==> src/rtl/nines_comp_pkg.sv <==
// Shared constants and the per-digit BCD nine's-complement function.
package nines_comp_pkg;

    localparam int         DIGIT_W = 4;
    localparam logic [3:0] BCD_MAX = 4'd9;

    // Non-BCD digits become 0 when complementing but pass through untouched otherwise.
    function automatic logic [DIGIT_W-1:0] digit_comp(input logic [DIGIT_W-1:0] d,
                                                      input logic               m);
        logic [DIGIT_W-1:0] r;
        r = d;
        if (m) begin
            if (d > BCD_MAX) begin
                r = 4'd0;
            end else begin
                r = BCD_MAX - d;
            end
        end else begin
            r = d;
        end
        return r;
    endfunction

endpackage

==> src/rtl/nines_digit.sv <==
// Combinational single-digit slice: complement or pass-through, plus non-BCD flag.
module nines_digit
    import nines_comp_pkg::*;
(
    input  logic [DIGIT_W-1:0] i_digit,
    input  logic               i_m,
    output logic [DIGIT_W-1:0] o_digit,
    output logic               o_invalid
);

    assign o_digit   = digit_comp(i_digit, i_m);
    assign o_invalid = (i_digit > BCD_MAX);

endmodule

==> src/rtl/nines_comp.sv <==
// DIGITS-wide BCD nine's complementer with one-cycle registered result.
module nines_comp
    import nines_comp_pkg::*;
#(
    parameter int DIGITS = 1
) (
    input  logic                  clk,
    input  logic                  rst,
    input  logic [4*DIGITS-1:0]   B,
    input  logic                  M,
    input  logic                  in_valid,
    output logic [4*DIGITS-1:0]   Bcomp,
    output logic                  out_valid,
    output logic                  err
);

    logic [4*DIGITS-1:0] w_comp;
    logic [DIGITS-1:0]   w_invalid;
    logic                w_err;
    logic [4*DIGITS-1:0] r_bcomp;
    logic                r_out_valid;
    logic                r_err;

    for (genvar g = 0; g < DIGITS; g++) begin : g_digit
        nines_digit u_digit (
            .i_digit   (B[DIGIT_W*g +: DIGIT_W]),
            .i_m       (M),
            .o_digit   (w_comp[DIGIT_W*g +: DIGIT_W]),
            .o_invalid (w_invalid[g])
        );
    end

    assign w_err = |w_invalid;

    // Output registers: capture on accept, hold result/err otherwise; valid is a one-cycle strobe.
    always_ff @(posedge clk or posedge rst) begin
        if (rst) begin
            r_bcomp     <= '0;
            r_out_valid <= 1'b0;
            r_err       <= 1'b0;
        end else if (in_valid) begin
            r_bcomp     <= w_comp;
            r_out_valid <= 1'b1;
            r_err       <= w_err;
        end else begin
            r_out_valid <= 1'b0;
        end
    end

    assign Bcomp     = r_bcomp;
    assign out_valid = r_out_valid;
    assign err       = r_err;

endmodule

==> config.mk <==
export PLATFORM = asap7
export DESIGN_NAME = nines_comp
export DESIGN_NICKNAME = d
export VERILOG_FILES = /design/src/rtl/nines_comp_pkg.sv /design/src/rtl/nines_digit.sv /design/src/rtl/nines_comp.sv
export SDC_FILE = /design/constraint.sdc
export NUM_CORES = 1
export LEC_CHECK = 0
export BUFFER_PORTS_ARGS = -buffer_cell BUFx3_ASAP7_75t_R
export CAP_MARGIN = 20
export CORE_AREA = 2 2 6.1 6.3
export CORNER = TC
export CTS_CLUSTER_DIAMETER = 30
export CTS_CLUSTER_SIZE = 12
export DETAILED_ROUTE_END_ITERATION = 6
export DIE_AREA = 0 0 8.1 8.3
export HOLD_SLACK_MARGIN = 8.0
export SLEW_MARGIN = 20
export SYNTH_ARGS = -nofsm -noshare
export SYNTH_HDL_FRONTEND = slang
export SYNTH_SLANG_ARGS = --single-unit
export TNS_END_PERCENT = 20
==> constraint.sdc <==
# times in ps, capacitances in fF
create_clock -name clk -period 160 [get_ports clk]
set_clock_uncertainty 20 [all_clocks]
set_input_delay 24 -clock clk [delete_from_list [all_inputs] [get_ports clk]]
set_output_delay 24 -clock clk [all_outputs]
set_load 1 [all_outputs]
== Yosys cells after proc, flatten, opt, wreduce, memory -nomap -nowiden ==
Index checks and enable logic that the tools add are counted.
Operators by class
  add/subtract/negate cells: 1
  order comparisons: 1
  multiplexer cells: 3
Operators by type and width (number)
  $mux W4: 2
  $gt A4 B4 Y1 const B: 1
  $sub A4 B4 Y4 const A: 1
  $mux W1: 1
Word-level totals
  register bits: 6
  output and inout port bits: 6
  logic and storage cells: 8

== Depth between registers and ports, before layout ==
Gate-level depths: netlist of the first run.
  depth after elaboration: 3
  gate-level depth with buffers: 3
  gate-level depth less buffers: 3

== By module ==
From an unflattened synthesis of the first run, not the netlist that was laid out.
Unflattened totals
  cells, all modules: 43
  area, all modules: 5.074 µm²
By module, submodules not included
  nines_comp: times used 1, cells an instance 30, area an instance 3.937 µm²
  nines_digit: times used 1, cells an instance 13, area an instance 1.137 µm²

== Least setup slack after synthesis of the first run ==
OpenSTA, ideal clock, no wires.
  kind: input to register
  start point: in B[2]
  end point: reg r_bcomp[0] (netlist: Bcomp[0])
  setup time: 28.1 ps
  arrival time: 90.6 ps
  data required time: 111.9 ps
  setup slack: 21.3 ps
  stages: 3
  path buffers: 0
  path through: OA21x2 > OR3x1 > AOI22x1
On the way
  word-level cells in the longest chain between the ends: 3
RTL lines
  from (decl): line nines_comp.sv:9  | input logic [4*DIGITS-1:0] B,
  $gt A4 B4 Y1: line nines_comp_pkg.sv:13  | if (d > BCD_MAX) begin
  $mux W4: line nines_comp_pkg.sv:13
  $mux W4: line nines_comp_pkg.sv:12  | if (m) begin
  to (signal assigned): line nines_comp.sv:42  | r_bcomp <= w_comp;
  to (decl): line nines_comp.sv:20  | logic [4*DIGITS-1:0] r_bcomp;
No other way between the ends.
A chain may end at the register's enable or synchronous reset.

== Worst setup path after layout of the first run ==
  start point: reg r_err (netlist: err)
  end point: out err
RTL lines
  from (decl): line nines_comp.sv:22  | logic r_err;
  from (signal assigned): line nines_comp.sv:44  | r_err <= w_err;
  to (decl): line nines_comp.sv:14  | output logic err
No word-level cell between the ends.

==> summary.txt, run 1 <==
Status
  – Status: finished, violations left
  – Failing checks: negative setup slack

Timing
  – Setup ws final: -10.84 ps
  – Final Max Tran Viols: 0
  – Slew margin rel.: 84.30%
  – Actual slew at the worst max-slew pin: 50.25 ps
  – Final min period: 170.8 ps
  – RSZ-0062 raised after global routing: true
  – Max Fclk: 5854 MHz
  – Fin. Hold Viols: 0
  – Fin crit share: 106.8%
  – # setup viols final: 7

Setup path
  – Data required time at the worst endpoint: 116 ps
  – Buf/Inv on CP: 2
  – Crit path capture type: output port
  – Arrival time at the worst endpoint: 127 ps
  – Worst-path maximum fanout: 2
  – Worst r2r path cells: 4
  – Critical Path Source Type: register
  – CP top delay family: flip-flops
  – Worst path cell trace: INVx1, BUFx3
  – R2R setup slack: -0.6 ps
  – Worst r2r src: err$_DFFE_PP0P_
  – Slowest stage delay, CP: 60 ps
  – Worst flop-to-flop path endpoint: err$_DFFE_PP0P_
  – CP max-delay cell: DFFASRHQNx1
  – Critical setup path kind: reg2out

Global route
  – Global-route wire length before repair: 174 um
  – Tot GR Track Use: 2.069%
  – Total gr overflow: 0
  – Largest net degree at the start of global routing: 8
  – Vias in the first global route: 403

Synthesis
  – Main synth FF type: DFFASRHQNx1
  – Synth unique cells: 16
  – Compound-Gate Fraction of Synth Area: 24.62%
  – Count leader, synth: INVx1
  – Yosys warns: 1
  – Post-synthesis simple-gate area fraction: 15.20%
  – Synthesized area: 4.797 um^2
  – Async set-or-reset flop fraction in the synthesized netlist: 100.0%
  – Sequential share of the synthesized area: 47.42%
  – Combinational family with the most area after synthesis: compound AO/OA/AOI/OAI gates
  – Xor and xnor area share after synthesis: 0%
  – Synth top cells by count: INVx1, DFFASRHQNx1, AO21x1, INVx2
  – Top cell type's share of synthesized area: 47.42%
  – Post-synthesis register bit count: 6
  – Synthesized netlist cell count: 36
  – Synth area leaders: DFFASRHQNx1, OA31x2, INVx1
  – Avg Inst Size Synth: 0.1332 um^2
  – Adder-cell share of the synthesized area: 0%
  – Cell taking the most area after synthesis: DFFASRHQNx1

Clock network
  – CTS H-Tree Depth: 1
  – Clk slew on worst S/H paths: 12 ps
  – Max clock buf depth: 2
  – Number of buffers created by CTS: 3
  – Skew-Pair Late Insertion Delay: 35 ps
  – CTS sink cnt: 6
  – TritonCTS clock tree: done
  – CTS root buf: BUFx2

Power
  – VDD IR-drop max: 0.003279 V
  – Internal Power: 83.21 uW
  – PwrDens: 13710 nW/um^2
  – Switching power: 32.96 uW
  – Switching portion of total power: 28.37%
  – Power Total: 116.2 uW
  – Lkg Pwr: 0.005711 uW
  – Sequential share of power: 36.4%
  – Power share of the combinational group: 34.7%
  – Clock power frac: 28.9%

Finish
  – Area grow syn2layout: 76.59%
  – Antenna diode count: 0
  – Fraction of layout instances using a drive strength above 1: 54.93%
  – Nets@finish: 81
  – Fill cells: 103

Drt
  – Avg WL per Cell: 0.9901 um
  – Vias: 412
  – M2 wire length: 37 um
  – Drc violations: 0
  – Routed wl M3: 47 um
  – DR iter-0 viols: 1
  – Final antenna-violating net count: 0
  – WL M4: 8 um
  – Vias/cell: 4.079
  – First drt pass iteration count: 2
  – Total Wirelength: 100 um

Die
  – Cell Rows: 15
  – Die W: 8.100 um
  – Die height: 8.300 um
  – Initial core utilization: 29.64%
  – Die area: 67.23 um^2
  – Num ports: 14
  – Core Box Area: 16.18 um^2

Placed design
  – Place WS: 0.5222 ps
  – HPWL after DPL: 86.80 um
  – RePlAce Congestion: 0.4686
  – Buffers on Ports: 13

Hold path
  – Worst min path class: in2async

Job
  – Max_cap viols: 0
placed cells by master (no fill, tap or decap):
| cell | n |
|---|---|
| OA31x2 | 2 |
| BUFx6f | 1 |
| AND2x2 | 1 |
| OA21x2 | 1 |
| AOI21x1 | 1 |
| AOI22x1 | 1 |
| BUFx2 | 11 |
| OR3x1 | 1 |
| DFFASRHQNx1 | 6 |
| TIEHIx1 | 6 |
| NOR2x2 | 1 |
| INVx1 | 9 |
| BUFx3 | 18 |
| AND3x1 | 1 |
| OA211x2 | 1 |
| AND4x1 | 2 |
| INVx2 | 3 |
| NAND2x1 | 2 |
| AO21x1 | 3 |
per-stage QoR:
| step | hold slack (ps) | instance area [um^2] | setup TNS (ps) | std cells | util, % |
|---|---|---|---|---|---|
| floorplan | -6.376 | 5.016 | 0 | 41 | - |
| detailed placement | 12.84 | 7.115 | 0 | 85 | 43.96 |
| global placement | 13.30 | 7.115 | 0 | 85 | 43.96 |
| global route | 9.190 | 8.471 | -87.24 | 101 | 52.34 |
| finish | 9.295 | 8.471 | -49.29 | 101 | 52.34 |
| CTS | 8.678 | 8.267 | -56.73 | 100 | 51.08 |
worst register-to-register path: stages (launching register included):
cell and delay (ps):
DFFASRHQNx1 60, BUFx3 24, BUFx6f 17, NOR2x2 8
AO21x1 15
metal layers:
metal	track usage, %	vias up	part of all wire, %
M7	0	-	0
M1	-	178	-
M2	3.592	205	37
M4	0.8998	9	8.0
M5	1.805	0	7.0
M6	0	0	0
M3	3.946	20	47
sequential cells by signal (all words and copies together), names as in the netlist:
register	cells
err	1
out_valid	1
Bcomp	4
worst max path at each step:
stage	depth (start not counted)	startpoint	endpoint	slack, ps
detailed placement	4	B[2]	Bcomp[0]$_DFFE_PP0P_	0.5
finish	2	err$_DFFE_PP0P_	err	-11
global placement	4	B[2]	Bcomp[0]$_DFFE_PP0P_	0.3
floorplan	3	B[2]	Bcomp[0]$_DFFE_PP0P_	21
CTS	2	err$_DFFE_PP0P_	err	-11
global route	2	err$_DFFE_PP0P_	err	-17
power groups by stage:
stage / Combinational, uW / Sequential [uW] / Clock (uW)
floorplan: 15.2 / 43.3 / 0
global route: 42.7 / 42.6 / 35.5
detailed placement: 29.3 / 43.7 / 0
global placement: 29.1 / 43.6 / 0
CTS: 38.2 / 42.3 / 34.4
finish: 40.3 / 42.3 / 33.6
area by class of cell:
| cell class | count | area, um^2 | area share, % |
|---|---|---|---|
| repair buffers | 27 | 2.304 | 27.19 |
| well taps | 30 | 0.8748 | 10.33 |
| tie cells | 6 | 0.2624 | 3.098 |
| flip-flops and latches | 6 | 2.274 | 26.85 |
| clock buffers | 3 | 0.2187 | 2.582 |
| multi-input cells | 17 | 1.968 | 23.24 |
| inverters | 12 | 0.5686 | 6.713 |
kinds of logic (layout without fill, tap and decap cells):
family | count (synthesis) | in the layout
compound gates | 9 | 9
buf+inv | 12 | 42
flops | 6 | 6
other cells | 1 | 6
simple gates | 8 | 8
repair_timing:
| action | in CTS | in global routing |
|---|---|---|
| hold buffers | 8 | 0 |
| endpoints found under the hold margin | 9 | 0 |
| setup endpoints to repair | 6 | 8 |
| cloned | 0 | 0 |
| resized for setup | 0 | 2 |
| setup buffers | 4 | 1 |
No activity file was read; power rests on OpenSTA's default activity.
==> run 2, diff against run 1 <==
--- a/config.mk
+++ b/config.mk
@@ -5,14 +5,15 @@
 export SDC_FILE = /design/constraint.sdc
 export NUM_CORES = 1
 export LEC_CHECK = 0
+export ABC_AREA = 1
 export BUFFER_PORTS_ARGS = -buffer_cell BUFx3_ASAP7_75t_R
 export CAP_MARGIN = 20
-export CORE_AREA = 2 2 6.1 6.3
+export CORE_AREA = 1 1 5.1 5.3
 export CORNER = TC
 export CTS_CLUSTER_DIAMETER = 30
 export CTS_CLUSTER_SIZE = 12
 export DETAILED_ROUTE_END_ITERATION = 6
-export DIE_AREA = 0 0 8.1 8.3
+export DIE_AREA = 0 0 6.1 6.3
 export HOLD_SLACK_MARGIN = 8.0
 export SLEW_MARGIN = 20
 export SYNTH_ARGS = -nofsm -noshare
==> constraint.sdc (replaced) <==
# times in ps, capacitances in fF
create_clock -name clk -period 207 [get_ports clk]
set_clock_uncertainty 20 [all_clocks]
set_input_delay 31.05 -clock clk [delete_from_list [all_inputs] [get_ports clk]]
set_output_delay 31.05 -clock clk [all_outputs]
set_load 1 [all_outputs]
==> summary.txt, run 2 <==
Timing
  – Worst Hold Slack: 10.44 ps (+1.144 ps)
  – Fin. Hold Viols: 0 (unchanged)
  – Setup ws final: 27.64 ps (+38.47 ps)
  – Setup TNS: 0 ps (+49.29 ps)
  – Slew margin rel.: 84.26% (about the same)
  – Actual slew at the worst max-slew pin: 50.38 ps (+0.1277 ps)
  – Max Fclk: 5575 MHz
  – RSZ-0062 raised after global routing: false
  – # setup viols final: 0 (-7)
  – Final Max Tran Viols: 0 (unchanged)
  – Fin crit share: 86.65%
  – Final min period: 179.4 ps

Global route
  – Total gr overflow: 0 (unchanged)
  – Tot GR Track Use: 3.373% (+1.3 points)
  – Global-route wire length before repair: 151 um (-13%)
  – Vias in the first global route: 372 (-7.7%)
  – Largest net degree at the start of global routing: 7 (-1)

Drt
  – DR iter-0 viols: 1 (unchanged)
  – Total Wirelength: 84 um (-16%)
  – First drt pass iteration count: 2 (unchanged)
  – Avg WL per Cell: 0.8842 um (-11%)
  – Final antenna-violating net count: 0 (unchanged)
  – Drc violations: 0 (unchanged)
  – Vias: 378 (-8.3%)
  – Vias/cell: 3.979 (-2.5%)

Setup path
  – Data required time at the worst endpoint: 156 ps (+40 ps)
  – Arrival time at the worst endpoint: 128 ps (about the same)
  – Worst-path maximum fanout: 2 (unchanged)
  – Critical setup path kind: reg2out
  – Crit path capture type: output port
  – Critical Path Source Type: register

Finish
  – Area grow syn2layout: 63.60%
  – Nets@finish: 75 (-7.4%)
  – Cell Count, Final, Fillers Out: 95 (-5.9%)
  – Max FFs per register: 4 (unchanged)
  – Antenna diode count: 0 (unchanged)
  – Final Cell Area: 7.800 um^2 (-7.9%)
  – Most frequent cells in the layout: BUFx3, BUFx2, INVx1, DFFASRHQNx1, TIEHIx1
  – Most common cell after layout, fill and taps aside: BUFx3
  – Fraction of layout instances using a drive strength above 1: 44.62% (-10 points)

Placed design
  – HPWL after DPL: 70 um (-19%)
  – Buffers on Ports: 13 (unchanged)
  – Place WS: 50.22 ps (+49.70 ps)
  – Placed Area: 6.998 um^2 (-1.6%)
  – Post-Place Cells: 84 (-1.2%)
  – RePlAce Congestion: 0.4578 (-2.3%)

Synthesis
  – Synthesized area: 4.768 um^2 (-0.60%)
  – Yosys warns: 1 (unchanged)
  – Sequential share of the synthesized area: 47.71% (+0.29 points)
  – Cell taking the most area after synthesis: DFFASRHQNx1
  – Combinational family with the most area after synthesis: compound AO/OA/AOI/OAI gates
  – Xor and xnor area share after synthesis: 3.364% (+3.4 points)
  – Synth top cells by count: INVx1, DFFASRHQNx1, NAND2x1, OAI21x1
  – Top cell type's share of synthesized area: 47.71% (+0.29 points)
  – Avg Inst Size Synth: 0.1324 um^2 (-0.60%)
  – Synth area leaders: DFFASRHQNx1, OAI21x1, NAND2x1
  – Post-synthesis simple-gate area fraction: 16.51% (+1.3 points)
  – Main synth FF type: DFFASRHQNx1
  – Compound-Gate Fraction of Synth Area: 21.41% (-3.2 points)
  – Post-synthesis register bit count: 6 (unchanged)
  – Count leader, synth: INVx1
  – Synth unique cells: 12 (-4)
  – Adder-cell share of the synthesized area: 0% (unchanged)
  – Synthesized netlist cell count: 36 (unchanged)
  – Async set-or-reset flop fraction in the synthesized netlist: 100.0% (unchanged)

Die
  – Cell Rows: 15 (unchanged)
  – Die height: 6.300 um (-24%)
  – Num ports: 14 (unchanged)
  – Die W: 6.100 um (-25%)
  – Core Box Area: 16.40 um^2 (+1.4%)
  – Die area: 38.43 um^2 (-43%)
  – Initial core utilization: 29.07% (-0.57 points)

Clock network
  – Number of buffers created by CTS: 3 (unchanged)
  – Max clock buf depth: 2 (unchanged)
  – TritonCTS clock tree: done
  – CTS H-Tree Depth: 1 (unchanged)
  – Clk slew on worst S/H paths: 12 ps (about the same)
  – CTS sink cnt: 6 (unchanged)
  – Skew-Pair Late Insertion Delay: 35 ps (about the same)
  – CTS root buf: BUFx2

Power
  – PwrDens: 10820 nW/um^2 (-21%)
  – Lkg Pwr: 0.004926 uW (-14%)
  – VDD IR-drop max: 0.002489 V (-24%)

Status
  – Status: finished, final reports clean

Job
  – Max_cap viols: 0 (unchanged)

Hold path
  – Worst min path class: in2reg
==> run 2: worst paths after layout <==
path / end / slack (ps) / depth (start not counted) / startpoint
max in group asynchronous: Bcomp[0]$_DFFE_PP0P_ / 136 / 4 / rst
min: err$_DFFE_PP0P_ / 10 / 3 / in_valid
min reg2reg: err$_DFFE_PP0P_ / 48 / 3 / err$_DFFE_PP0P_
max: Bcomp[2] / 28 / 2 / Bcomp[2]$_DFFE_PP0P_
min in group asynchronous: Bcomp[1]$_DFFE_PP0P_ / 18 / 4 / rst
max reg2reg: Bcomp[0]$_DFFE_PP0P_ / 70 / 3 / Bcomp[0]$_DFFE_PP0P_
==> run 2: worst max-delay path: stages (launching register included) <==
cell and delay, ps:
DFFASRHQNx1 55, INVx1 17, BUFx3 20
==> run 2: through the flow <==
| step | util, % | power [uW] |
|---|---|---|
| 4_1_cts | 47.56 | 85.35 |
| 3_3_place_gp | 42.67 | 56.50 |
| 3_5_place_dp | 42.67 | 56.60 |
| 6_report | 47.56 | 84.38 |
| 5_1_grt | 47.56 | 88.83 |
| 2_1_floorplan | - | 45.27 |
==> run 2: final cells by class <==
cell class	instances	area, um^2
fill	93	8.602
multi-input combinational	19	1.968
tie	6	0.2624
sequential	6	2.274
clock buffer	3	0.2187
inverter	10	0.4811
timing repair buffer	21	1.720
tap	30	0.8748
==> run 2: cell families after synthesis <==
logic type             count (synthesis)
AO/OA/AOI/OAI                          9
XOR/XNOR                               1
flip-flops                             6
buffers and inverters                 10
AND/OR/NAND/NOR                        9
other                                  1
==> run 2: power by group <==
group / switching (uW) / total, uW / internal, uW
Sequential: 0.935 / 31.9 / 31.0
Clock: 11.3 / 26.0 / 14.7
Combinational: 13.2 / 26.4 / 13.2
==> run 2: what timing repair did <==
item,CTS,global route
gates resized for setup,0,0
endpoints found under the setup margin,0,0
endpoints found under the hold margin,11,0
setup buffers,0,0
hold buffers,8,0
==> run 2: per-layer routing <==
metal | track usage, % | wire (um) | vias up
M1 | - | - | 158
M2 | 6.515 | 32 | 196
M3 | 5.045 | 35 | 17
M4 | 2.179 | 10 | 7
M5 | 3.373 | 6 | 0
M6 | 0 | 0 | 0
M7 | 0 | 0 | -
==> run 3, diff against run 2 <==
==> constraint.sdc (replaced) <==
# times in ps, capacitances in fF
create_clock -name clk -period 220 [get_ports clk]
set_clock_uncertainty 20 [all_clocks]
set_input_delay 33 -clock clk [delete_from_list [all_inputs] [get_ports clk]]
set_output_delay 33 -clock clk [all_outputs]
set_load 1 [all_outputs]
==> summary.txt, run 3 (same netlist as run 2, synthesis figures left out) <==
Finish
  – Fraction of layout instances using a drive strength above 1: 44.62% (unchanged)
  – Max FFs per register: 4 (unchanged)
  – Antenna diode count: 0 (unchanged)
  – Most frequent cells in the layout: BUFx3, BUFx2, INVx1, DFFASRHQNx1, TIEHIx1
  – Nets@finish: 75 (unchanged)
  – Most common cell after layout, fill and taps aside: BUFx3
  – Area grow syn2layout: 63.60% (unchanged)

Placed design
  – Buffers on Ports: 13 (unchanged)
  – HPWL after DPL: 68.40 um (-2.3%)
  – RePlAce Congestion: 0.4577 (about the same)

Setup path
  – Worst-path maximum fanout: 2 (unchanged)
  – Arrival time at the worst endpoint: 128 ps (about the same)
  – Critical setup path kind: reg2out
  – Crit path capture type: output port
  – Data required time at the worst endpoint: 167 ps (+11 ps)
  – Critical Path Source Type: register

Hold path
  – Worst min path class: in2reg

Clock network
  – CTS root buf: BUFx2
  – Clk slew on worst S/H paths: 12 ps (about the same)
  – Max clock buf depth: 2 (unchanged)
  – CTS sink cnt: 6 (unchanged)
  – Skew-Pair Late Insertion Delay: 35 ps (about the same)
  – TritonCTS clock tree: done
  – Number of buffers created by CTS: 3 (unchanged)
  – CTS H-Tree Depth: 1 (unchanged)

Die
  – Die height: 6.300 um (unchanged)
  – Cell Rows: 15 (unchanged)
  – Num ports: 14 (unchanged)
  – Die W: 6.100 um (unchanged)
  – Core Box Area: 16.40 um^2 (unchanged)
  – Die area: 38.43 um^2 (unchanged)
  – Initial core utilization: 29.07% (unchanged)

Job
  – Max_cap viols: 0 (unchanged)

Global route
  – Grt M3 use: 4.719% (-0.33 points)
  – GR Layer Usage M4: 1.950% (-0.23 points)
  – M2 usage: 5.676% (-0.84 points)
  – Total gr overflow: 0 (unchanged)
  – Largest net degree at the start of global routing: 7 (unchanged)
  – Vias in the first global route: 362 (-2.7%)
  – Global-route wire length before repair: 139 um (-7.9%)
  – Most Crowded Layer GR: M2
  – Tot GR Track Use: 2.928% (-0.44 points)

Timing
  – Final min period: 180.5 ps
  – RSZ-0062 raised after global routing: false
  – Slew margin rel.: 83.93% (-0.33 points)
  – Setup TNS: 0 ps (unchanged)
  – Worst Hold Slack: 12.02 ps (+1.578 ps)
  – Actual slew at the worst max-slew pin: 51.44 ps (+1.055 ps)
  – Fin crit share: 82.05%
  – Max Fclk: 5540 MHz
  – # setup viols final: 0 (unchanged)
  – Final Max Tran Viols: 0 (unchanged)
  – Fin. Hold Viols: 0 (unchanged)

Drt
  – Total Wirelength: 82 um (-2.4%)
  – Final antenna-violating net count: 0 (unchanged)
  – Vias: 362 (-4.2%)
  – WL M4: 12 um (+20%)
  – First drt pass iteration count: 2 (unchanged)
  – Vias/cell: 3.811 (-4.2%)
  – DR iter-0 viols: 5 (+4)
  – M2 wire length: 31 um (-3.1%)
  – Routed wl M3: 33 um (-5.7%)
  – Drc violations: 0 (unchanged)
  – Avg WL per Cell: 0.8632 um (-2.4%)

Power
  – VDD IR-drop max: 0.002753 V (+11%)
  – Lkg Pwr: 0.004926 uW (unchanged)
  – PwrDens: 10160 nW/um^2 (-6.1%)

Status
  – Status: finished, final reports clean
-- run 3: power breakdown --
| part | total, uW | leakage (uW) | internal [uW] | switching, uW |
|---|---|---|---|---|
| sequential | 30.0 | 0.00105 | 29.2 | 0.842 |
| clock | 24.4 | 0.000205 | 13.8 | 10.6 |
| combinational | 24.9 | 0.00368 | 12.5 | 12.4 |
| total | 79.3 | 0.00493 | 55.4 | 23.8 |
-- run 3: per-layer routing --
metal  up-vias  share of wire [%]
M2         178                 38
M6           0                  0
M1         158                  -
M4           6                 15
M3          20                 40
M7           -                  0
M5           0                4.9
-- run 3: worst paths after layout --
kind,start,endpoint,slack (ps),depth (start not counted)
worst min-delay path,in_valid,err$_DFFE_PP0P_,12,3
min in group asynchronous,rst,Bcomp[1]$_DFFE_PP0P_,20,4
max in group asynchronous,rst,err$_DFFE_PP0P_,147,4
worst max-delay path,Bcomp[1]$_DFFE_PP0P_,Bcomp[1],39,2
worst min register to register,err$_DFFE_PP0P_,err$_DFFE_PP0P_,49,3
worst max register to register,Bcomp[0]$_DFFE_PP0P_,Bcomp[0]$_DFFE_PP0P_,84,3
-- run 3: what timing repair did --
| item | in CTS | in global routing |
|---|---|---|
| hold buffers | 8 | 0 |
| endpoints found under the hold margin | 11 | 0 |
| gates resized for setup | 0 | 0 |
| setup buffers | 0 | 0 |
-- run 3: worst max-delay path, stage by stage, from the launching register on --
cell and delay, ps:
DFFASRHQNx1 54, INVx1 18, BUFx3 21
-- run 3: through the flow --
step           cell area, um^2  setup WS [ps]  utilization (%)  std cells  power, uW
2_1_floorplan            4.986          83.49                -         41      42.60
3_3_place_gp             6.998          62.60            42.67         84      53.16
3_5_place_dp             6.998          62.11            42.67         84      53.20
4_1_cts                  7.800          38.41            47.56         95      80.36
5_1_grt                  7.800          34.69            47.56         95      82.51
6_report                 7.800          39.49            47.56         95      79.27
-- run 3: final cells by class --
type | instances | area (um^2)
fill | 83 | 8.602
sequential | 6 | 2.274
multi-input combinational | 19 | 1.968
timing repair buffer | 21 | 1.720
tap | 30 | 0.8748
inverter | 10 | 0.4811
tie | 6 | 0.2624
clock buffer | 3 | 0.2187
